Note: the PDK is modified. The flow below ran on IHP SG13G2 with a modified .lib file, in which the cells' delays, pin capacitances and power were randomly rescaled. The results are therefore not those of the original IHP SG13G2. The other PDK files (.lef, .gds, wire RC) are unchanged.

[src/rtl/rail_seq_pkg.sv]
// rtl/rail_seq_pkg.sv - state encoding and default timing for rail_sequencer
package rail_seq_pkg;

  localparam int STATE_W = 3;

  typedef enum logic [STATE_W-1:0] {
    ST_OFF     = 3'd0,
    ST_WAIT_PG = 3'd1,
    ST_SETTLE  = 3'd2,
    ST_ON      = 3'd3,
    ST_DOWN    = 3'd4,
    ST_FAULT   = 3'd5
  } state_t;

  localparam int          DEF_N_RAILS        = 4;
  localparam int          DEF_TIMER_W        = 16;
  localparam int unsigned DEF_PG_TIMEOUT     = 40000;
  localparam int unsigned DEF_SETTLE_CYCLES  = 2000;
  localparam int unsigned DEF_OFF_DELAY      = 2000;
  localparam int unsigned DEF_RETRY_COOLDOWN = 50000;
  localparam int          DEF_MAX_RETRIES    = 3;

endpackage

[src/rtl/rail_sequencer_pg_sync.sv]
// rtl/rail_sequencer_pg_sync.sv - parametrised-width 2-flop synchroniser, async active-low reset to 0
module pg_sync #(
  parameter int W = 1
) (
  input  logic         clk,
  input  logic         rst_n,
  input  logic [W-1:0] d,
  output logic [W-1:0] q
);

  logic [W-1:0] meta;

  always_ff @(posedge clk or negedge rst_n) begin
    if (!rst_n) begin
      meta <= '0;
      q    <= '0;
    end else begin
      meta <= d;
      q    <= meta;
    end
  end

endmodule

[src/rtl/rail_sequencer.sv]
// rtl/rail_sequencer.sv - ordered power-up/down sequencer for N supply rails with latched fault
// Optional auto-retry from FAULT is built when RAIL_SEQ_RETRY_EN is defined.
module rail_sequencer
  import rail_seq_pkg::*;
#(
  parameter int          N_RAILS        = DEF_N_RAILS,
  parameter int          TIMER_W        = DEF_TIMER_W,
  parameter int unsigned PG_TIMEOUT     = DEF_PG_TIMEOUT,
  parameter int unsigned SETTLE_CYCLES  = DEF_SETTLE_CYCLES,
  parameter int unsigned OFF_DELAY      = DEF_OFF_DELAY,
  parameter int unsigned RETRY_COOLDOWN = DEF_RETRY_COOLDOWN,
  parameter int          MAX_RETRIES    = DEF_MAX_RETRIES
) (
  input  logic                       sysclk,
  input  logic                       reset_INV,
  input  logic                       enable,
  input  logic [N_RAILS-1:0]         pg,
  output logic [N_RAILS-1:0]         en,
  output logic                       all_good,
  output logic                       fault,
  output logic [$clog2(N_RAILS)-1:0] fault_rail,
  output logic [STATE_W-1:0]         state
);

  localparam int                 IDX_W       = $clog2(N_RAILS);
  localparam logic [TIMER_W-1:0] PG_LAST     = TIMER_W'(PG_TIMEOUT - 1);
  localparam logic [TIMER_W-1:0] SETTLE_LAST = TIMER_W'(SETTLE_CYCLES - 1);
  localparam logic [TIMER_W-1:0] OFF_LAST    = TIMER_W'(OFF_DELAY - 1);
  localparam logic [IDX_W-1:0]   IDX_LAST    = IDX_W'(N_RAILS - 1);

  state_t               state_q, state_n;
  logic [IDX_W-1:0]     idx_q, idx_n;
  logic [TIMER_W-1:0]   timer_q, timer_n;
  logic [N_RAILS-1:0]   pg_s, sup_mask, fail_mask, en_n;
  logic [IDX_W-1:0]     fault_rail_n, fail_idx;
  logic                 all_good_n, fault_n, down_step, fail_found;

`ifdef RAIL_SEQ_RETRY_EN
  localparam int                 RETRY_W   = $clog2(MAX_RETRIES + 1);
  localparam logic [TIMER_W-1:0] COOL_LAST = TIMER_W'(RETRY_COOLDOWN - 1);
  logic [RETRY_W-1:0] retry_q, retry_n;
`else
  logic unused_retry_cfg;
  assign unused_retry_cfg = ^{RETRY_COOLDOWN, MAX_RETRIES};
`endif

  pg_sync #(.W(N_RAILS)) u_pg_sync (
    .clk   (sysclk),
    .rst_n (reset_INV),
    .d     (pg),
    .q     (pg_s)
  );

  // Rails already past their own WAIT_PG must stay good; the current rail joins once it has settled.
  always_comb begin
    sup_mask = '0;
    for (int i = 0; i < N_RAILS; i++) begin
      if (state_q == ST_WAIT_PG)
        sup_mask[i] = (IDX_W'(i) < idx_q);
      else if (state_q == ST_SETTLE || state_q == ST_ON)
        sup_mask[i] = (IDX_W'(i) <= idx_q);
    end
  end

  assign fail_mask = sup_mask & ~pg_s;

  always_comb begin
    fail_found = |fail_mask;
    fail_idx   = '0;
    for (int i = N_RAILS - 1; i >= 0; i--) begin
      if (fail_mask[i]) fail_idx = IDX_W'(i);
    end
  end

  always_comb begin
    state_n      = state_q;
    idx_n        = idx_q;
    down_step    = 1'b0;
    fault_rail_n = fault_rail;
`ifdef RAIL_SEQ_RETRY_EN
    retry_n      = retry_q;
`endif
    case (state_q)
      ST_OFF: begin
        if (enable) begin
          state_n = ST_WAIT_PG;
          idx_n   = '0;
        end
      end
      ST_WAIT_PG: begin
        if (fail_found) begin
          state_n      = ST_FAULT;
          fault_rail_n = fail_idx;
        end else if (!pg_s[idx_q] && timer_q == PG_LAST) begin
          state_n      = ST_FAULT;
          fault_rail_n = idx_q;
        end else if (!enable) begin
          state_n = ST_DOWN;
        end else if (pg_s[idx_q]) begin
          state_n = ST_SETTLE;
        end
      end
      ST_SETTLE: begin
        if (fail_found) begin
          state_n      = ST_FAULT;
          fault_rail_n = fail_idx;
        end else if (!enable) begin
          state_n = ST_DOWN;
        end else if (timer_q == SETTLE_LAST) begin
          if (idx_q == IDX_LAST) begin
            state_n = ST_ON;
          end else begin
            state_n = ST_WAIT_PG;
            idx_n   = idx_q + IDX_W'(1);
          end
        end
      end
      ST_ON: begin
        if (fail_found) begin
          state_n      = ST_FAULT;
          fault_rail_n = fail_idx;
        end else if (!enable) begin
          state_n = ST_DOWN;
        end
      end
      ST_DOWN: begin
        if (timer_q == OFF_LAST) begin
          if (idx_q != '0) begin
            idx_n     = idx_q - IDX_W'(1);
            down_step = 1'b1;
          end else begin
            state_n = ST_OFF;
          end
        end
      end
      ST_FAULT: begin
        if (!enable) begin
          state_n = ST_OFF;
`ifdef RAIL_SEQ_RETRY_EN
        end else if (timer_q == COOL_LAST && retry_q < RETRY_W'(MAX_RETRIES)) begin
          state_n = ST_WAIT_PG;
          idx_n   = '0;
          retry_n = retry_q + RETRY_W'(1);
`endif
        end
      end
      default: state_n = ST_OFF;
    endcase

    if (state_n != ST_FAULT) fault_rail_n = '0;
`ifdef RAIL_SEQ_RETRY_EN
    if (!enable || state_n == ST_ON) retry_n = '0;
`endif
  end

  // Enables are a pure function of the next state and index, so every rail change lands with the state change.
  always_comb begin
    if (state_n != state_q || down_step)
      timer_n = '0;
    else if (&timer_q)
      timer_n = timer_q;
    else
      timer_n = timer_q + TIMER_W'(1);

    en_n = '0;
    for (int i = 0; i < N_RAILS; i++) begin
      case (state_n)
        ST_WAIT_PG, ST_SETTLE: en_n[i] = (IDX_W'(i) <= idx_n);
        ST_ON:                 en_n[i] = 1'b1;
        ST_DOWN:               en_n[i] = (IDX_W'(i) < idx_n);
        default:               en_n[i] = 1'b0;
      endcase
    end

    all_good_n = (state_q == ST_ON) && (state_n == ST_ON);
    fault_n    = (state_n == ST_FAULT);
  end

  always_ff @(posedge sysclk or negedge reset_INV) begin
    if (!reset_INV) begin
      state_q    <= ST_OFF;
      idx_q      <= '0;
      timer_q    <= '0;
      en         <= '0;
      all_good   <= 1'b0;
      fault      <= 1'b0;
      fault_rail <= '0;
    end else begin
      state_q    <= state_n;
      idx_q      <= idx_n;
      timer_q    <= timer_n;
      en         <= en_n;
      all_good   <= all_good_n;
      fault      <= fault_n;
      fault_rail <= fault_rail_n;
    end
  end

`ifdef RAIL_SEQ_RETRY_EN
  always_ff @(posedge sysclk or negedge reset_INV) begin
    if (!reset_INV) retry_q <= '0;
    else            retry_q <= retry_n;
  end
`endif

  assign state = state_q;

endmodule

[config.mk]
export PLATFORM = ihp-sg13g2
export DESIGN_NAME = rail_sequencer
export DESIGN_NICKNAME = d
export VERILOG_FILES = /design/src/rtl/rail_seq_pkg.sv /design/src/rtl/rail_sequencer_pg_sync.sv /design/src/rtl/rail_sequencer.sv
export SDC_FILE = /design/constraint.sdc
export NUM_CORES = 1
export LEC_CHECK = 0
export BUFFER_PORTS_ARGS = -buffer_cell sg13g2_buf_1
export CAP_MARGIN = 20
export CORE_UTILIZATION = 40
export DETAILED_ROUTE_END_ITERATION = 6
export LIB_FILES = /design/modified/sg13g2_stdcell_typ_1p20V_25C.lib
export SLEW_MARGIN = 20
export SYNTH_ARGS = -nofsm -noshare
export SYNTH_HDL_FRONTEND = slang
export SYNTH_SLANG_ARGS = --single-unit
[constraint.sdc]
create_clock -name sysclk -period 2 [get_ports sysclk]
set_clock_uncertainty 0.1 [all_clocks]
set_input_delay 0 -clock sysclk [delete_from_list [all_inputs] [get_ports sysclk]]
set_output_delay 0 -clock sysclk [all_outputs]
set_load 0.03 [all_outputs]
[ihp-sg13g2_excerpts/config.mk]
# Some lines of ihp-sg13g2/config.mk
# The design's config.mk overrides what is set with ?=.
export DONT_USE_CELLS += \
sg13g2_lgcp_1 \
sg13g2_sighold \
sg13g2_slgcp_1 \
sg13g2_dfrbp_2
export CORE_MARGIN ?= 17.5
export PLACE_DENSITY ?= 0.65
export MIN_ROUTING_LAYER    ?= Metal2
export MAX_ROUTING_LAYER    ?= Metal5
[ihp-sg13g2_excerpts/tech.lef]
# Some lines of ihp-sg13g2/lef/sg13g2_tech.lef
LAYER Metal1
  TYPE ROUTING ;
  DIRECTION HORIZONTAL ;
  PITCH 0.42 ;
  WIDTH 0.16 ;
END Metal1
LAYER Metal2
  TYPE ROUTING ;
  DIRECTION VERTICAL ;
  PITCH 0.48 ;
  WIDTH 0.20 ;
END Metal2
LAYER Metal3
  TYPE ROUTING ;
  DIRECTION HORIZONTAL ;
  PITCH 0.42 ;
  WIDTH 0.20 ;
END Metal3
LAYER Metal4
  TYPE ROUTING ;
  DIRECTION VERTICAL ;
  PITCH 0.48 ;
  WIDTH 0.20 ;
END Metal4
LAYER Metal5
  TYPE ROUTING ;
  DIRECTION HORIZONTAL ;
  PITCH 0.42 ;
  WIDTH 0.20 ;
END Metal5
# Some lines of ihp-sg13g2/lef/sg13g2_stdcell.lef
SITE CoreSite
  CLASS CORE ;
  SIZE 0.48 BY 3.78 ;
END CoreSite
[ihp-sg13g2_excerpts/setRC.tcl]
# Some lines of ihp-sg13g2/setRC.tcl
# Resistance in kohm and capacitance in pF, per um of wire. Final timing uses extracted values instead.
set_layer_rc -layer Metal2 -resistance 2.53519E-03 -capacitance 1.69121E-04
set_layer_rc -layer Metal3 -resistance 1.54329E-03 -capacitance 1.82832E-04
set_layer_rc -layer Metal4 -resistance 6.31424E-04 -capacitance 1.66454E-04
set_layer_rc -layer Metal5 -resistance 6.84051E-04 -capacitance 8.57431E-05
set_wire_rc -signal -resistance 2.07259E-03 -capacitance 1.73072E-04
set_wire_rc -clock -resistance 2.48603E-03 -capacitance 1.44812E-04
[ihp-sg13g2_excerpts/modified/cells.lib]
/* Modified .lib (not the original IHP SG13G2 values) */
/* An excerpt, not the whole library; the values are the modified ones that the flow read. It holds,
   for a selection of cell families, the type with the most instances after synthesis (run 1). It
   also covers part of the worst setup path after layout (run 1). Some of that path's arcs have
   their delay table, with only the index points near the path's slews and loads. Where several
   tables fit an arc's edges, the slowest sets its delay; tables that set no delay on this path are
   left out. The other tables are samples, cut to their first index points. Everything else is left
   out. */
/* /design/modified/sg13g2_stdcell_typ_1p20V_25C.lib (modified) */
library (sg13g2_stdcell_typ_1p20V_25C) {
  delay_model : table_lookup;
  capacitive_load_unit (1,pf);
  leakage_power_unit : "1pW";
  time_unit : "1ns";
  voltage_unit : "1V";
  nom_voltage : 1.2;
  power_lut_template (POWER_7x7ds1) {
    variable_1 : input_transition_time;
    variable_2 : total_output_net_capacitance;
  }
  lu_table_template (TIMING_DELAY_7x7ds1) {
    variable_1 : input_net_transition;
    variable_2 : total_output_net_capacitance;
  }
  power_lut_template (passive_POWER_7x1ds1) {
    variable_1 : input_transition_time;
  }
  cell (sg13g2_a21oi_1) {
    area : 9.072;
    cell_leakage_power : 74.41;
    pin (Y) {
      direction : "output";
      function : "!((A1*A2)+B1)";
      max_capacitance : 0.3;
    }
    pin (A1) {
      direction : "input";
      capacitance : 0.00358656;
      rise_capacitance : 0.00355324;
      fall_capacitance : 0.00361988;
    }
    pin (A2) {
      direction : "input";
      capacitance : 0.00362889;
      rise_capacitance : 0.00368403;
      fall_capacitance : 0.00357376;
    }
    pin (B1) {
      direction : "input";
      capacitance : 0.00342517;
      rise_capacitance : 0.00350907;
      fall_capacitance : 0.00334127;
    }
  }
  cell (sg13g2_a21oi_2) {
    area : 14.5152;
    pin (Y) {
      direction : "output";
      function : "!((A1*A2)+B1)";
      max_capacitance : 0.6;
      timing () {
        related_pin : "A1";
        timing_sense : negative_unate;
        timing_type : combinational;
        cell_fall (TIMING_DELAY_7x7ds1) {
          index_1 ("0.0966, 0.174, 0.3294");
          index_2 ("0.001, 0.0468");
          values ( \
            "0.111517, 0.307405", \
            "0.141164, 0.371856", \
            "0.181909, 0.474017" \
          );
        }
      }
    }
    pin (A1) {
      direction : "input";
      capacitance : 0.00691752;
      rise_capacitance : 0.00685215;
      fall_capacitance : 0.00698287;
    }
    pin (A2) {
      direction : "input";
      capacitance : 0.00723553;
      rise_capacitance : 0.00734392;
      fall_capacitance : 0.00712715;
    }
    pin (B1) {
      direction : "input";
      capacitance : 0.00671173;
      rise_capacitance : 0.00688016;
      fall_capacitance : 0.00654329;
    }
  }
  cell (sg13g2_a221oi_1) {
    area : 14.5152;
    pin (Y) {
      direction : "output";
      function : "!((A1*A2)+(B1*B2)+C1)";
      max_capacitance : 0.3;
      timing () {
        related_pin : "A1";
        timing_sense : negative_unate;
        timing_type : combinational;
        when : "(A2 * B1 * !B2 * !C1)";
        cell_rise (TIMING_DELAY_7x7ds1) {
          index_1 ("0.0186, 0.0966");
          index_2 ("0.001, 0.0234, 0.039");
          values ( \
            "0.186883, 0.537863, 0.778612", \
            "0.23649, 0.59115, 0.832498" \
          );
        }
      }
    }
    pin (A1) {
      direction : "input";
      capacitance : 0.00353019;
      rise_capacitance : 0.00350009;
      fall_capacitance : 0.0035603;
    }
    pin (A2) {
      direction : "input";
      capacitance : 0.00357294;
      rise_capacitance : 0.0036304;
      fall_capacitance : 0.00351549;
    }
    pin (B1) {
      direction : "input";
      capacitance : 0.00348019;
      rise_capacitance : 0.00347029;
      fall_capacitance : 0.00349009;
    }
    pin (B2) {
      direction : "input";
      capacitance : 0.0035945;
      rise_capacitance : 0.00367145;
      fall_capacitance : 0.00351757;
    }
    pin (C1) {
      direction : "input";
      capacitance : 0.00339852;
      rise_capacitance : 0.00349071;
      fall_capacitance : 0.00330633;
    }
  }
  cell (sg13g2_and2_1) {
    area : 9.072;
    cell_leakage_power : 55.044;
    pin (X) {
      direction : "output";
      function : "(A*B)";
      max_capacitance : 0.3;
      timing () {
        related_pin : "A";
        timing_sense : positive_unate;
        timing_type : combinational;
        cell_rise (TIMING_DELAY_7x7ds1) {
          index_1 ("0.0186, 0.0966");
          index_2 ("0.001, 0.0234, 0.039");
          values ( \
            "0.0729272, 0.14859, 0.196664", \
            "0.108336, 0.18507, 0.233059" \
          );
        }
      }
      internal_power () {
        related_pin : "B";
        rise_power (POWER_7x7ds1) {
          index_1 ("0.0186, 0.0966, 0.174");
          index_2 ("0.001, 0.0234");
          values ( \
            "0.0055624, 0.00584888", \
            "0.00538691, 0.00564337", \
            "0.00535494, 0.00556872" \
          );
        }
      }
    }
    pin (A) {
      direction : "input";
      capacitance : 0.00233916;
      rise_capacitance : 0.00234082;
      fall_capacitance : 0.00233748;
    }
    pin (B) {
      direction : "input";
      capacitance : 0.00233323;
      rise_capacitance : 0.00238234;
      fall_capacitance : 0.00228412;
    }
  }
  cell (sg13g2_buf_2) {
    area : 9.072;
    cell_leakage_power : 87.1416;
    pin (X) {
      direction : "output";
      function : "A";
      max_capacitance : 0.6;
      timing () {
        related_pin : "A";
        timing_sense : positive_unate;
        timing_type : combinational;
        cell_fall (TIMING_DELAY_7x7ds1) {
          index_1 ("0.0966, 0.174");
          index_2 ("0.001, 0.0468, 0.078");
          values ( \
            "0.114848, 0.188976, 0.230539", \
            "0.142995, 0.21937, 0.261114" \
          );
        }
      }
    }
    pin (A) {
      direction : "input";
      capacitance : 0.00295976;
      rise_capacitance : 0.00300919;
      fall_capacitance : 0.00291034;
    }
  }
  cell (sg13g2_dfrbpq_1) {
    area : 48.9888;
    cell_leakage_power : 413.518;
    pin (Q) {
      direction : "output";
      function : "IQ";
      max_capacitance : 0.3;
    }
    pin (CLK) {
      direction : "input";
      capacitance : 0.00282507;
      rise_capacitance : 0.00302874;
      fall_capacitance : 0.00258746;
      internal_power () {
        rise_power (passive_POWER_7x1ds1) {
          index_1 ("0.0186, 0.0966");
          values ( \
            "0.00905838, 0.00874161" \
          );
        }
      }
    }
    pin (D) {
      direction : "input";
      capacitance : 0.00144801;
      rise_capacitance : 0.00143772;
      fall_capacitance : 0.00145831;
    }
    pin (RESET_B) {
      direction : "input";
      capacitance : 0.00518839;
      rise_capacitance : 0.00519852;
      fall_capacitance : 0.00517995;
    }
    ff (IQ,IQN) {
      clear : "RESET_B'";
      clocked_on : "CLK";
      next_state : "D";
    }
  }
  cell (sg13g2_dfrbpq_2) {
    area : 50.8032;
    pin (Q) {
      direction : "output";
      function : "IQ";
      max_capacitance : 0.6;
      timing () {
        related_pin : "CLK";
        timing_sense : non_unate;
        timing_type : rising_edge;
        cell_fall (TIMING_DELAY_7x7ds1) {
          index_1 ("0.0186, 0.0966");
          index_2 ("0.001, 0.0468, 0.078");
          values ( \
            "0.205159, 0.281878, 0.325", \
            "0.251379, 0.328009, 0.371178" \
          );
        }
      }
    }
    pin (CLK) {
      direction : "input";
      capacitance : 0.00283464;
      rise_capacitance : 0.00303865;
      fall_capacitance : 0.00259662;
    }
    pin (D) {
      direction : "input";
      capacitance : 0.00145175;
      rise_capacitance : 0.0014416;
      fall_capacitance : 0.0014619;
    }
    pin (RESET_B) {
      direction : "input";
      capacitance : 0.00523333;
      rise_capacitance : 0.0052439;
      fall_capacitance : 0.00522453;
    }
    ff (IQ,IQN) {
      clear : "RESET_B'";
      clocked_on : "CLK";
      next_state : "D";
    }
  }
  cell (sg13g2_inv_1) {
    area : 5.4432;
    cell_leakage_power : 31.5016;
    pin (Y) {
      direction : "output";
      function : "!(A)";
      max_capacitance : 0.3;
      timing () {
        related_pin : "A";
        timing_sense : negative_unate;
        timing_type : combinational;
        cell_rise (TIMING_DELAY_7x7ds1) {
          index_1 ("0.0186, 0.0966");
          index_2 ("0.001, 0.0234");
          values ( \
            "0.020976, 0.0865948", \
            "0.0406301, 0.129927" \
          );
        }
      }
    }
    pin (A) {
      direction : "input";
      capacitance : 0.00318287;
      rise_capacitance : 0.00324031;
      fall_capacitance : 0.00312544;
    }
  }
  cell (sg13g2_mux4_1) {
    area : 38.1024;
    cell_leakage_power : 255.736;
    pin (X) {
      direction : "output";
      function : "(A0*(!S0*!S1))+(A1*(S0*!S1))+(A2*(!S0*S1))+(A3*(S0*S1))";
      max_capacitance : 0.3;
      timing () {
        related_pin : "A0";
        timing_sense : positive_unate;
        timing_type : combinational;
        cell_rise (TIMING_DELAY_7x7ds1) {
          index_1 ("0.0186, 0.0966");
          index_2 ("0.001, 0.0234");
          values ( \
            "0.185616, 0.293186", \
            "0.230102, 0.337855" \
          );
        }
      }
    }
    pin (A0) {
      direction : "input";
      capacitance : 0.00230939;
      rise_capacitance : 0.00234548;
      fall_capacitance : 0.0022733;
    }
    pin (A1) {
      direction : "input";
      capacitance : 0.00229058;
      rise_capacitance : 0.00232446;
      fall_capacitance : 0.00225672;
    }
    pin (A2) {
      direction : "input";
      capacitance : 0.00230827;
      rise_capacitance : 0.00234292;
      fall_capacitance : 0.00227362;
    }
    pin (A3) {
      direction : "input";
      capacitance : 0.00235953;
      rise_capacitance : 0.00239321;
      fall_capacitance : 0.00232584;
    }
    pin (S0) {
      direction : "input";
      capacitance : 0.00684649;
      rise_capacitance : 0.00815945;
      fall_capacitance : 0.00553353;
    }
    pin (S1) {
      direction : "input";
      capacitance : 0.00416498;
      rise_capacitance : 0.00421084;
      fall_capacitance : 0.00411912;
    }
  }
  cell (sg13g2_nand2_1) {
    area : 7.2576;
    cell_leakage_power : 38.9979;
    pin (Y) {
      direction : "output";
      function : "!(A*B)";
      max_capacitance : 0.3;
      timing () {
        related_pin : "A";
        timing_sense : negative_unate;
        timing_type : combinational;
        cell_rise (TIMING_DELAY_7x7ds1) {
          index_1 ("0.0186, 0.0966, 0.174");
          index_2 ("0.001, 0.0234, 0.039");
          values ( \
            "0.0243083, 0.0929405, 0.139203", \
            "0.046765, 0.138579, 0.186491", \
            "0.0579719, 0.17474, 0.228374" \
          );
        }
      }
    }
    pin (A) {
      direction : "input";
      capacitance : 0.00352083;
      rise_capacitance : 0.00357172;
      fall_capacitance : 0.00346995;
    }
    pin (B) {
      direction : "input";
      capacitance : 0.00363331;
      rise_capacitance : 0.00377716;
      fall_capacitance : 0.00348944;
    }
  }
  cell (sg13g2_nor3_1) {
    area : 9.072;
    cell_leakage_power : 79.8706;
    pin (Y) {
      direction : "output";
      function : "!(A+B+C)";
      max_capacitance : 0.3;
    }
    pin (A) {
      direction : "input";
      capacitance : 0.00325186;
      rise_capacitance : 0.00320774;
      fall_capacitance : 0.00329597;
    }
    pin (B) {
      direction : "input";
      capacitance : 0.00326404;
      rise_capacitance : 0.00325366;
      fall_capacitance : 0.00327443;
    }
    pin (C) {
      direction : "input";
      capacitance : 0.00313066;
      rise_capacitance : 0.00321427;
      fall_capacitance : 0.00304705;
    }
  }
  cell (sg13g2_nor3_2) {
    area : 16.3296;
    pin (Y) {
      direction : "output";
      function : "!(A+B+C)";
      max_capacitance : 0.6;
      timing () {
        related_pin : "C";
        timing_sense : negative_unate;
        timing_type : combinational;
        cell_rise (TIMING_DELAY_7x7ds1) {
          index_1 ("0.0186, 0.0966");
          index_2 ("0.001, 0.0468");
          values ( \
            "0.0685209, 0.375218", \
            "0.102901, 0.418602" \
          );
        }
      }
    }
    pin (A) {
      direction : "input";
      capacitance : 0.00622047;
      rise_capacitance : 0.00614942;
      fall_capacitance : 0.00629151;
    }
    pin (B) {
      direction : "input";
      capacitance : 0.00621194;
      rise_capacitance : 0.00621016;
      fall_capacitance : 0.00621372;
    }
    pin (C) {
      direction : "input";
      capacitance : 0.0060176;
      rise_capacitance : 0.0062026;
      fall_capacitance : 0.00583258;
    }
  }
  cell (sg13g2_o21ai_1) {
    area : 9.072;
    cell_leakage_power : 93.7136;
    pin (Y) {
      direction : "output";
      function : "!((A1+A2)*B1)";
      max_capacitance : 0.3;
      timing () {
        related_pin : "A1";
        timing_sense : negative_unate;
        timing_type : combinational;
        cell_rise (TIMING_DELAY_7x7ds1) {
          index_1 ("0.0186, 0.0966");
          index_2 ("0.001, 0.0234, 0.039");
          values ( \
            "0.0701836, 0.234808, 0.347533", \
            "0.100116, 0.268834, 0.381856" \
          );
        }
      }
    }
    pin (A1) {
      direction : "input";
      capacitance : 0.00357384;
      rise_capacitance : 0.00367203;
      fall_capacitance : 0.00347566;
    }
    pin (A2) {
      direction : "input";
      capacitance : 0.00354104;
      rise_capacitance : 0.00373919;
      fall_capacitance : 0.00334288;
    }
    pin (B1) {
      direction : "input";
      capacitance : 0.00340221;
      rise_capacitance : 0.0034976;
      fall_capacitance : 0.00330682;
    }
  }
  cell (sg13g2_or2_1) {
    area : 9.072;
    cell_leakage_power : 49.4048;
    pin (X) {
      direction : "output";
      function : "(A+B)";
      max_capacitance : 0.3;
    }
    pin (A) {
      direction : "input";
      capacitance : 0.00204906;
      rise_capacitance : 0.00204122;
      fall_capacitance : 0.0020569;
    }
    pin (B) {
      direction : "input";
      capacitance : 0.00190661;
      rise_capacitance : 0.00194964;
      fall_capacitance : 0.00186357;
    }
  }
  cell (sg13g2_or4_1) {
    area : 14.5152;
    pin (X) {
      direction : "output";
      function : "(A+B+C+D)";
      max_capacitance : 0.3;
      timing () {
        related_pin : "C";
        timing_sense : positive_unate;
        timing_type : combinational;
        cell_fall (TIMING_DELAY_7x7ds1) {
          index_1 ("0.0186, 0.0966");
          index_2 ("0.001, 0.0234");
          values ( \
            "0.177875, 0.270578", \
            "0.205296, 0.298683" \
          );
        }
      }
    }
    pin (A) {
      direction : "input";
      capacitance : 0.00214792;
      rise_capacitance : 0.00215885;
      fall_capacitance : 0.00213698;
    }
    pin (B) {
      direction : "input";
      capacitance : 0.00207263;
      rise_capacitance : 0.00210177;
      fall_capacitance : 0.00204351;
    }
    pin (C) {
      direction : "input";
      capacitance : 0.00204544;
      rise_capacitance : 0.00208776;
      fall_capacitance : 0.00200314;
    }
    pin (D) {
      direction : "input";
      capacitance : 0.0019773;
      rise_capacitance : 0.00206385;
      fall_capacitance : 0.00189075;
    }
  }
  cell (sg13g2_xnor2_1) {
    area : 14.5152;
    cell_leakage_power : 120.756;
    pin (Y) {
      direction : "output";
      function : "!(A^B)";
      max_capacitance : 0.3;
      timing () {
        related_pin : "A";
        timing_sense : non_unate;
        timing_type : combinational;
        cell_rise (TIMING_DELAY_7x7ds1) {
          index_1 ("0.0186, 0.0966, 0.174");
          index_2 ("0.001, 0.0234");
          values ( \
            "0.0669072, 0.22929", \
            "0.100783, 0.268857", \
            "0.121828, 0.303031" \
          );
        }
      }
      internal_power () {
        related_pin : "B";
        rise_power (POWER_7x7ds1) {
          index_1 ("0.0186, 0.0966");
          index_2 ("0.001, 0.0234");
          values ( \
            "0.00485234, 0.00483218", \
            "0.00464666, 0.00474282" \
          );
        }
      }
    }
    pin (A) {
      direction : "input";
      capacitance : 0.00455365;
      rise_capacitance : 0.00458053;
      fall_capacitance : 0.00452677;
    }
    pin (B) {
      direction : "input";
      capacitance : 0.00412153;
      rise_capacitance : 0.00413878;
      fall_capacitance : 0.00410428;
    }
  }
}
(results with the modified .lib)
-- Use of the excerpt's cells after synthesis (run 1)
- instances and area (cell type ; number ; total area (um^2)):
    dfrbpq_1 ; 37 ; 1812.6
    and2_1 ; 22 ; 199.6
    nand2_1 ; 16 ; 116.1
    o21ai_1 ; 14 ; 127.0
    a21oi_1 ; 12 ; 108.9
    xnor2_1 ; 10 ; 145.2
    nor3_1 ; 9 ; 81.6
    inv_1 ; 7 ; 38.1
    a221oi_1 ; 5 ; 72.6
    or2_1 ; 5 ; 45.4
    nor3_2 ; 3 ; 49.0
    buf_2 ; 3 ; 27.2
    a21oi_2 ; 2 ; 29.0
    or4_1 ; 2 ; 29.0
    mux4_1 ; 1 ; 38.1
    other types (20) ; 68 ; 798.3
    total ; 216 ; 3717.7

-- Slew, load and delay along the final worst setup path (run 1)
With extracted wires. A load is pins plus wire; the timer also models wire resistance, so a delay can differ from the table's value at that load.
- path kind: reg-to-reg
- launch clock arrival: 0.2768 ns
- arcs (cell type ; timing arc ; edge in and out ; input wire delay (ns) ; input transition (ns) ; fanout ; output load (pF) ; cell delay (ns)):
    dfrbpq_2 ; CLK -> Q ; rise -> fall ; 0.0000 ; 0.0468 ; 4 ; 0.0204 ; 0.2542
    o21ai_1 ; A1 -> Y ; fall -> rise ; 0.0001 ; 0.0539 ; 1 ; 0.0100 ; 0.1505
    a21oi_2 ; A1 -> Y ; rise -> fall ; 0.0001 ; 0.1387 ; 2 ; 0.0172 ; 0.2033
    buf_2 ; A -> X ; fall -> fall ; 0.0003 ; 0.1461 ; 2 ; 0.0090 ; 0.1461
    or4_1 ; C -> X ; fall -> fall ; 0.0001 ; 0.0368 ; 1 ; 0.0052 ; 0.2015
    a221oi_1 ; A1 -> Y ; fall -> rise ; 0.0000 ; 0.0510 ; 2 ; 0.0096 ; 0.3420
    a221oi_1 ; B2 -> Y ; rise -> fall ; 0.0001 ; 0.3205 ; 1 ; 0.0030 ; 0.2449
    buf_1 ; A -> X ; fall -> fall ; 0.0000 ; 0.1685 ; 2 ; 0.0108 ; 0.1527
    nor3_2 ; C -> Y ; fall -> rise ; 0.0001 ; 0.0541 ; 1 ; 0.0080 ; 0.1320
    nor4_2 ; C -> Y ; rise -> fall ; 0.0001 ; 0.1454 ; 1 ; 0.0027 ; 0.1032
- arrival time: 2.2082 ns
- data required time: 2.0137 ns
- path slack: -0.1944 ns

(results with the modified .lib)
==> results of run 1 <==
worst paths after layout:
check | from | to | slack, ps
setup / recovery | state[0] | en[1] | -190
setup reg to reg | state[0] | en[1] | -190
hold / removal | u_pg_sync.meta[2] | u_pg_sync.q[2] | 140
hold reg to reg | u_pg_sync.meta[2] | u_pg_sync.q[2] | 140
max in group asynchronous | reset_INV | timer_q[14] | 1010
min in group asynchronous | reset_INV | u_pg_sync.meta[1] | 420
stage by stage:
step	setup slack (ps)	hold slack (ps)	total power [mW]	TNS (ps)
2_1_floorplan	-220.2	-60.36	1.474	-1782
5_1_grt	-321.0	126.9	2.508	-6410
3_3_place_gp	-204.7	2.500	1.739	-3189
3_5_place_dp	-275.8	1.912	1.742	-4764
4_1_cts	-170.1	138.6	2.137	-2282
6_report	-194.4	141.0	2.360	-3037
sequential cells by signal (all words and copies together) (netlist names):
name	flops
timer_q	16
fault_rail	2
all_good	1
u_pg_sync.meta	4
state	3
fault	1
u_pg_sync.q	4
idx_q	2
en	4
cells in the final DEF, fill, tap and decap left out, types with 7 or more instances in the layout:
| cell | netlist | final |
|---|---|---|
| buf_1 | 3 | 96 |
| dfrbpq_1 | 37 | 32 |
| and2_1 | 22 | 22 |
| buf_2 | 3 | 17 |
| o21ai_1 | 14 | 14 |
| nand2_1 | 16 | 13 |
| buf_4 | 1 | 12 |
| xnor2_1 | 10 | 10 |
| and3_1 | 9 | 9 |
| nor2_1 | 9 | 9 |
| buf_8 | 2 | 9 |
| a21oi_1 | 12 | 8 |
| nand4_1 | 8 | 8 |
| nor3_2 | 3 | 7 |
| inv_1 | 7 | 7 |
| nand3_1 | 7 | 7 |
cell families (layout without fill, tap and decap cells):
family | count (synthesis) | count (layout)
xor+xnor | 12 | 12
flops | 37 | 37
simple gates | 110 | 110
mux | 2 | 2
compound gates | 36 | 36
buf+inv | 19 | 150
cell type report:
cell class	count	area [um^2]	share of cell area, %
Sequential cell	37	1822	35.99
Multi-Input combinational cell	160	1809	35.73
Timing Repair Buffer	124	1178	23.26
Clock buffer	16	186.9	3.692
Inverter	10	67.13	1.326
routing by layer:
metal   up-vias  routed length, um  track usage [%]
Metal2      864               3770            14.32
Metal1     1053                  -                -
Metal3       61               3020            8.933
Metal4        0                336                0
Metal5        -                  0                0
timing repair:
| item | CTS | global route |
|---|---|---|
| pin swaps | 8 | 12 |
| resized for setup | 14 | 30 |
| hold buffers | 5 | 0 |
| endpoints found under the hold margin | 6 | 0 |
| setup endpoints to repair | 26 | 25 |
| setup buffers | 7 | 17 |
where the power goes:
group	switching, mW	internal (mW)
Combinational	0.613	0.430
Clock	0.178	0.148
Sequential	0.0462	0.944
Total	0.838	1.52
synth_stat cells, types with 2 or more instances:
cell type / n / area share (%)
and2_1: 22 / 5.4
nor3_2: 3 / 1.3
dfrbpq_1: 37 / 49
a21oi_2: 2 / 0.78
buf_1: 3 / 0.59
nor4_1: 2 / 0.59
nand4_1: 8 / 2.3
nand3_1: 7 / 1.7
a21oi_1: 12 / 2.9
o21ai_1: 14 / 3.4
nor2_1: 9 / 1.8
inv_2: 2 / 0.39
inv_1: 7 / 1.0
or2_1: 5 / 1.2
and4_1: 3 / 1.2
nand2b_1: 4 / 0.98
xor2_1: 2 / 0.78
a21o_1: 3 / 1.0
nor3_1: 9 / 2.2
nor2b_1: 2 / 0.49
nand2_1: 16 / 3.1
and3_1: 9 / 3.1
nor4_2: 5 / 2.9
or4_1: 2 / 0.78
xnor2_1: 10 / 3.9
nor2_2: 2 / 0.59
buf_2: 3 / 0.73
a221oi_1: 5 / 2.0
buf_8: 2 / 1.3
critical path: stages (launching register included):
cell	delay (ps)
dfrbpq_2	250
o21ai_1	150
a21oi_2	200
buf_2	150
or4_1	200
a221oi_1	340
a221oi_1	240
buf_1	150
nor3_2	130
nor4_2	100
==> results_dict.tcl, run 1 <==
set metrics [dict create \
    p_per_area_mw_per_mm2 466.2 \
    slew_headroom_pct 87.22 \
    ioPinCount 18 \
    vias 1978 \
    fin_area_mm2 0.005062 \
    drt_iter0_drc 135 \
    ys_warn_count 1 \
    avgRoutedWirePerCell_um 20.54 \
    grt_max_degree 9 \
    worst_ir_drop_vdd_v 0.004025 \
    cts.clk_slew.worst_paths_ps 50 \
    syn_area_per_cell_um2 17.21 \
    synth_area_mm2 0.003718 \
    setup_viol_count_final 23 \
    synth_comb_area_leader "simple AND/OR/NAND/NOR gates" \
    die_w_um 131.4 \
    maxCapViolCount 0 \
    syn2layout_area_growth_pct 36.16 \
    cts_buffers 9 \
    start_util_pct 40.98 \
    p_leak_nw 212.6 \
    rr_worst_depth 9 \
    taps 0 \
    finalCoreUtilization_pct 55.80 \
    synth_cell_type_count 35 \
    final_nets 349 \
    criticalPathCategory "reg2reg" \
    synth-compound-area-share_pct 10.10 \
    cts_tree "built" \
    grt_pass1_wl_um 11020 \
    clock_sinks 37 \
    ys_seq_area_share_pct 48.76 \
    die_height_um 131.4 \
    fin_crit_ps 2194 \
    drv_fanout 0 \
    run_status "complete, but fails checks" \
    startpoint_type "flip-flop" \
    rows 25 \
    ys.flop_type "dfrbpq_1" \
    holdPathStages 0 \
    worst_pin_slew_ps 320.5 \
    cts_htree_levels 3 \
    hpwl_um 5000 \
    rsz0062_at_grt "yes" \
    drive_gt1_share_pct 21.33 \
    dieArea_mm2 0.01727 \
    synth-seq-cells 37 \
    synthXorXnorAreaFrac_pct 4.685 \
    synthMuxAreaShare_pct 1.513 \
    period_share_pct 109.7 \
    antenna_found_initial 0 \
    timing_hold_violations_final 0 \
    via_per_inst 5.700 \
    routed_wl_um 7127 \
    synthCells 216 \
    synth_nets 223 \
    worstPathMaxFanout 4 \
    clk-insertion-delay-late_ps 280 \
    violations "setup timing" \
    critPathCaptureType "flip-flop" \
    grt_pass1_vias 1956 \
    first_pass_iters 4 \
    cp.arrival_ps 2210 \
    slew_viol_final 0 \
    hold_path.class "reg2reg" \
    dp.cells 303 \
    fill_cells 500 \
    finalWorstSetupSlack_ps -194.4 \
    ant_nets 0 \
    core_area_mm2 0.009072 \
    drc_errors 0 \
    place_congestion 0.4675 \
    fmax_ghz 0.4557 \
    antenna_cells 0 \
    final_cells 347 \
    port_buffers 17 \
    dpl-instance-area_mm2 0.004353 \
    grt_usage_pct 5.645 \
    required_ps 2010 \
    synth-simple-area-share_pct 30.26 \
    cts-root-buf "buf_4" \
    cts_max_path_buffers 2 \
    gr-total-overflow 0 \
]
Power figures use the tool's default switching activity.
==> run 2, diff against run 1 <==
- clock period: 2 -> 2.21 ns (I/O delays scaled with it)
(results with the modified .lib)
==> results_dict.tcl, run 2 (same netlist as run 1, synthesis figures left out) <==
set metrics [dict create \
    highest_layer "Metal4" \
    worst_path_largest_cell_delay_ps 370 \
    worstPathMaxFanout 6 \
    cts_htree_levels 3 \
    finalCoreUtilization_pct 50.46 \
    cts-root-buf "buf_4" \
    crit_chain "o21ai_1 > a21oi_2 > buf_2 > or4_1 > a221oi_1 > a221oi_1 > buf_1 > nor3_2 > nor4_2" \
    hpwl_um 4892 \
    final_common_cell "buf_1" \
    worst_ir_drop_vdd_v 0.003442 \
    required_ps 2240 \
    critPathCaptureType "flip-flop" \
    syn2layout_area_growth_pct 23.13 \
    wl_metal3_um 2844 \
    clock_sinks 37 \
    crit_slowest_cell "a221oi_1" \
    grt_usage_pct 5.445 \
    fill_cells 521 \
    fmax_ghz 0.4577 \
    maxCapViolCount 0 \
    wl_metal4_um 133 \
    ioPinCount 18 \
    mostFrequentLayoutCells "buf_1 (73), dfrbpq_1 (32), and2_1 (21)" \
    top_register "timer_q" \
    cts_tree "built" \
    period_share_pct 98.85 \
    routed_wl_um 6489 \
    die_height_um 131.4 \
    grt_pass1_wl_um 10500 \
    wl_metal2_um 3510 \
    cts_max_path_buffers 2 \
    drc_errors 0 \
    rows 25 \
    setup_viol_count_final 0 \
    dp.cells 274 \
    criticalPathCategory "reg2reg" \
    avgRoutedWirePerCell_um 21.07 \
    critical_path.top_delay_family "compound AO/OA/AOI/OAI gates" \
    p_per_area_mw_per_mm2 415.0 \
    cp.arrival_ps 2210 \
    final_cells 308 \
    taps 0 \
    core_area_mm2 0.009072 \
    fin_crit_ps 2185 \
    start_util_pct 40.98 \
    first_pass_iters 4 \
    hold_path.class "reg2reg" \
    ant_nets 0 \
    gr-total-overflow 0 \
    grt_max_degree 9 \
    die_w_um 131.4 \
    run_status "completed" \
    drt_iter0_drc 100 \
    p_total_mw 1.900 \
    grt_pass1_vias 1810 \
    worst-path-buf-inv 2 \
    vias 1776 \
    startpoint_type "flip-flop" \
    cts_buffers 9 \
    place_congestion 0.4638 \
    drv_fanout 0 \
    whs_ps 144.0 \
    antenna_cells 0 \
    dieArea_mm2 0.01727 \
    largest_reg_flops 16 \
    p_leak_nw 234.5 \
    antenna_found_initial 0 \
    drive_gt1_share_pct 16.88 \
    cts.clk_slew.worst_paths_ps 50 \
    via_per_inst 5.766 \
    rsz0062_at_grt "yes" \
    final_nets 310 \
    slew_headroom_pct 80.37 \
    slew_viol_final 0 \
    crit_top_cell "a221oi_1" \
    port_buffers 17 \
    worst_pin_slew_ps 492.2 \
    timing_hold_violations_final 0 \
    clk-insertion-delay-late_ps 280 \
]
==> run 2: layout make-up <==
type	instances	area [um^2]	area share, %
sequential	37	1822	39.79
multi-input combinational	160	1780	38.88
inverter	10	67.13	1.467
clock buffer	16	186.9	4.082
timing repair buffer	85	722.1	15.77
==> run 2: timing repair <==
item	in CTS	in global routing
resized for setup	0	18
endpoints found under the setup margin	0	19
hold endpoints to repair	5	0
hold buffers	5	0
setup buffers	0	13
==> run 2: through the flow <==
stage / setup WS [ps] / instance area [um^2] / TNS (ps)
after global placement: 28.16 / 4128 / 0
after detailed placement: 25.70 / 4128 / 0
after global routing: -40.83 / 4578 / -50.13
final: 25.30 / 4578 / 0
after floorplan: -14.98 / 3730 / -14.98
after CTS: 1.877 / 4396 / 0
==> run 2: worst register-to-register path, stage delays in order, from the launching register on <==
cell,delay [ps]
dfrbpq_2,270
o21ai_1,140
a21oi_2,170
buf_2,130
or4_1,200
a221oi_1,370
a221oi_1,250
buf_1,170
nor3_2,130
nor4_2,100
==> run 2: final timing paths <==
check                                 end  cells after the start         startpoint  slack (ps)
setup / recovery                    en[1]                      9           state[1]          30
hold / removal             u_pg_sync.q[2]                      0  u_pg_sync.meta[2]         140
setup reg to reg                    en[1]                      9           state[1]          30
hold reg to reg            u_pg_sync.q[2]                      0  u_pg_sync.meta[2]         140
max in group asynchronous     timer_q[15]                      4          reset_INV        1040
min in group asynchronous           en[0]                      2          reset_INV         290
==> run 2: where the power goes <==
group	switching, mW	internal [mW]
Combinational	0.470	0.229
Sequential	0.0511	0.854
Clock	0.160	0.134
Total	0.682	1.22
==> run 2: routing by layer <==
metal   global-route usage [%]  up-vias
Metal3                   8.546       24
Metal1                       -      976
Metal4                       0        0
Metal2                   13.91      776
Metal5                       0        -
==> run 3, diff against run 2 <==
- CTS_BUF_LIST: not set -> sg13g2_buf_16
(results with the modified .lib)
==> results_dict.tcl, run 3 (same netlist as run 1, synthesis figures left out) <==
set metrics [dict create \
    worst_ir_drop_vdd_v 0.005167 \
    antenna_found_initial 0 \
    cts_buffers 9 \
    grt_pass1_vias 1806 \
    run_status "completed" \
    power.switching_mw 0.7582 \
    cts_max_path_buffers 2 \
    taps 0 \
    p_comb_share_pct 29.9 \
    period_share_pct 98.82 \
    intPower_mw 1.483 \
    top_register "timer_q" \
    clk-insertion-delay-late_ps 200 \
    ant_nets 0 \
    maxCapViolCount 0 \
    critPathCaptureType "flip-flop" \
    wl_metal2_um 3456 \
    ioPinCount 18 \
    setup_tns_ps 0 \
    fin_crit_ps 2184 \
    use_metal4_pct 0 \
    port_buffers 17 \
    crit_top_cell "a221oi_1" \
    timing_hold_violations_final 0 \
    first_pass_iters 4 \
    setup_viol_count_final 0 \
    p_leak_nw 227.5 \
    startpoint_type "flip-flop" \
    startpoint "state[1]" \
    drv_fanout 0 \
    drive_gt1_share_pct 15.03 \
    gr-total-overflow 0 \
    core_area_mm2 0.009072 \
    worst-path-buf-inv 2 \
    clkPwrFrac_pct 29.3 \
    wl_metal3_um 2863 \
    cts.clk_slew.worst_paths_ps 30 \
    pre_cts_ws_ps 25.70 \
    critical_path.top_delay_family "compound AO/OA/AOI/OAI gates" \
    final_common_cell "buf_1" \
    avgRoutedWirePerCell_um 21.27 \
    criticalPathCategory "reg2reg" \
    crit_chain "o21ai_1 > a21oi_2 > buf_2 > or4_1 > a221oi_1 > a221oi_1 > buf_1 > nor3_2 > nor4_2" \
    via_per_inst 5.895 \
    final_nets 308 \
    slew_headroom_pct 80.27 \
    grt_pass1_wl_um 10520 \
    dieArea_mm2 0.01727 \
    clock_sinks 37 \
    start_util_pct 40.98 \
    die_w_um 131.4 \
    largest_reg_flops 16 \
    worst_pin_slew_ps 494.8 \
    rsz0062_at_grt "yes" \
    required_ps 2140 \
    hold_path.class "reg2reg" \
    crit_slowest_cell "a221oi_1" \
    cts_htree_levels 3 \
    die_height_um 131.4 \
    hold_start "u_pg_sync.meta[3]" \
    place_congestion 0.4638 \
    wl_metal4_um 191 \
    use_metal3_pct 8.485 \
    routed_wl_um 6510 \
    finalWorstSetupSlack_ps 26.13 \
    grt-busiest-layer "Metal2" \
    rr_startpoint "state[1]" \
    rows 25 \
    p_per_area_mw_per_mm2 467.3 \
    grt_max_degree 9 \
    hpwl_um 4892 \
    worst_path_largest_cell_delay_ps 350 \
    antenna_cells 0 \
    cp.arrival_ps 2120 \
    mostFrequentLayoutCells "buf_1 (67), dfrbpq_1 (33), and2_1 (21)" \
    cts-root-buf "buf_16" \
    pwr-share-seq_pct 40.8 \
    cts_tree "built" \
    slew_viol_final 0 \
    grt_usage_pct 5.398 \
    worstPathMaxFanout 6 \
    drc_errors 0 \
    use_metal2_pct 13.77 \
    drt_iter0_drc 106 \
    fmax_ghz 0.4579 \
    syn2layout_area_growth_pct 28.99 \
    vias 1804 \
    switching_share_pct 33.83 \
]
## run 3: path summary, 6_finish.rpt
| path | depth (start not counted) | slack (ps) | end |
|---|---|---|---|
| worst max register to register | 9 | 30 | en[1] |
| worst max-delay path | 9 | 30 | en[1] |
| worst min-delay path | 0 | 140 | u_pg_sync.q[3] |
| max in group asynchronous | 4 | 960 | timer_q[12] |
| worst min register to register | 0 | 140 | u_pg_sync.q[3] |
| min in group asynchronous | 2 | 370 | en[0] |
## run 3: repair_timing
action / in CTS / in global routing
gates resized for setup: 0 / 14
hold buffers: 5 / 0
setup endpoints to repair: 0 / 19
setup buffers: 0 / 11
endpoints found under the hold margin: 5 / 0
## run 3: stage by stage
step | power, mW | utilization [%] | hold slack [ps] | std cells | instance area [um^2]
2_1_floorplan | 1.324 | - | -60.36 | 216 | 3730
3_3_place_gp | 1.527 | 45.50 | 2.728 | 274 | 4128
3_5_place_dp | 1.533 | 45.50 | 1.868 | 274 | 4128
4_1_cts | 2.210 | 51.32 | 137.2 | 295 | 4656
5_1_grt | 2.364 | 52.86 | 141.7 | 306 | 4795
6_report | 2.241 | 52.86 | 136.9 | 306 | 4795
## run 3: power by group through the flow
stage               Sequential (mW)  Combinational [mW]  Clock [mW]
floorplan                     0.956               0.367           0
global route                  0.920               0.745       0.699
finish                        0.914               0.669       0.658
detailed placement            0.916               0.616           0
CTS                           0.910               0.627       0.673
global placement              0.914               0.612           0
## run 3: worst register-to-register path, delay by kind of cell, from the launching register on
family	cells	stage delay (ps)
buffers and inverters	2	300
DFF	1	260
AOI/OAI and AO/OA	4	910
and+or+nand+nor	3	430
## run 3: cell type report
class	instances	area [um^2]
clock buffers	9	408.2
clock inverters	7	38.10
fillers	500	4277
inverters	10	67.13
multi-input cells	160	1769
flip-flops and latches	37	1820
repair buffers	83	693.1
## run 3: metal layers
layer	share of wire [%]	vias to the layer above
Metal1	-	973
Metal2	53	796
Metal3	44	35
Metal4	2.9	0
Metal5	0	-
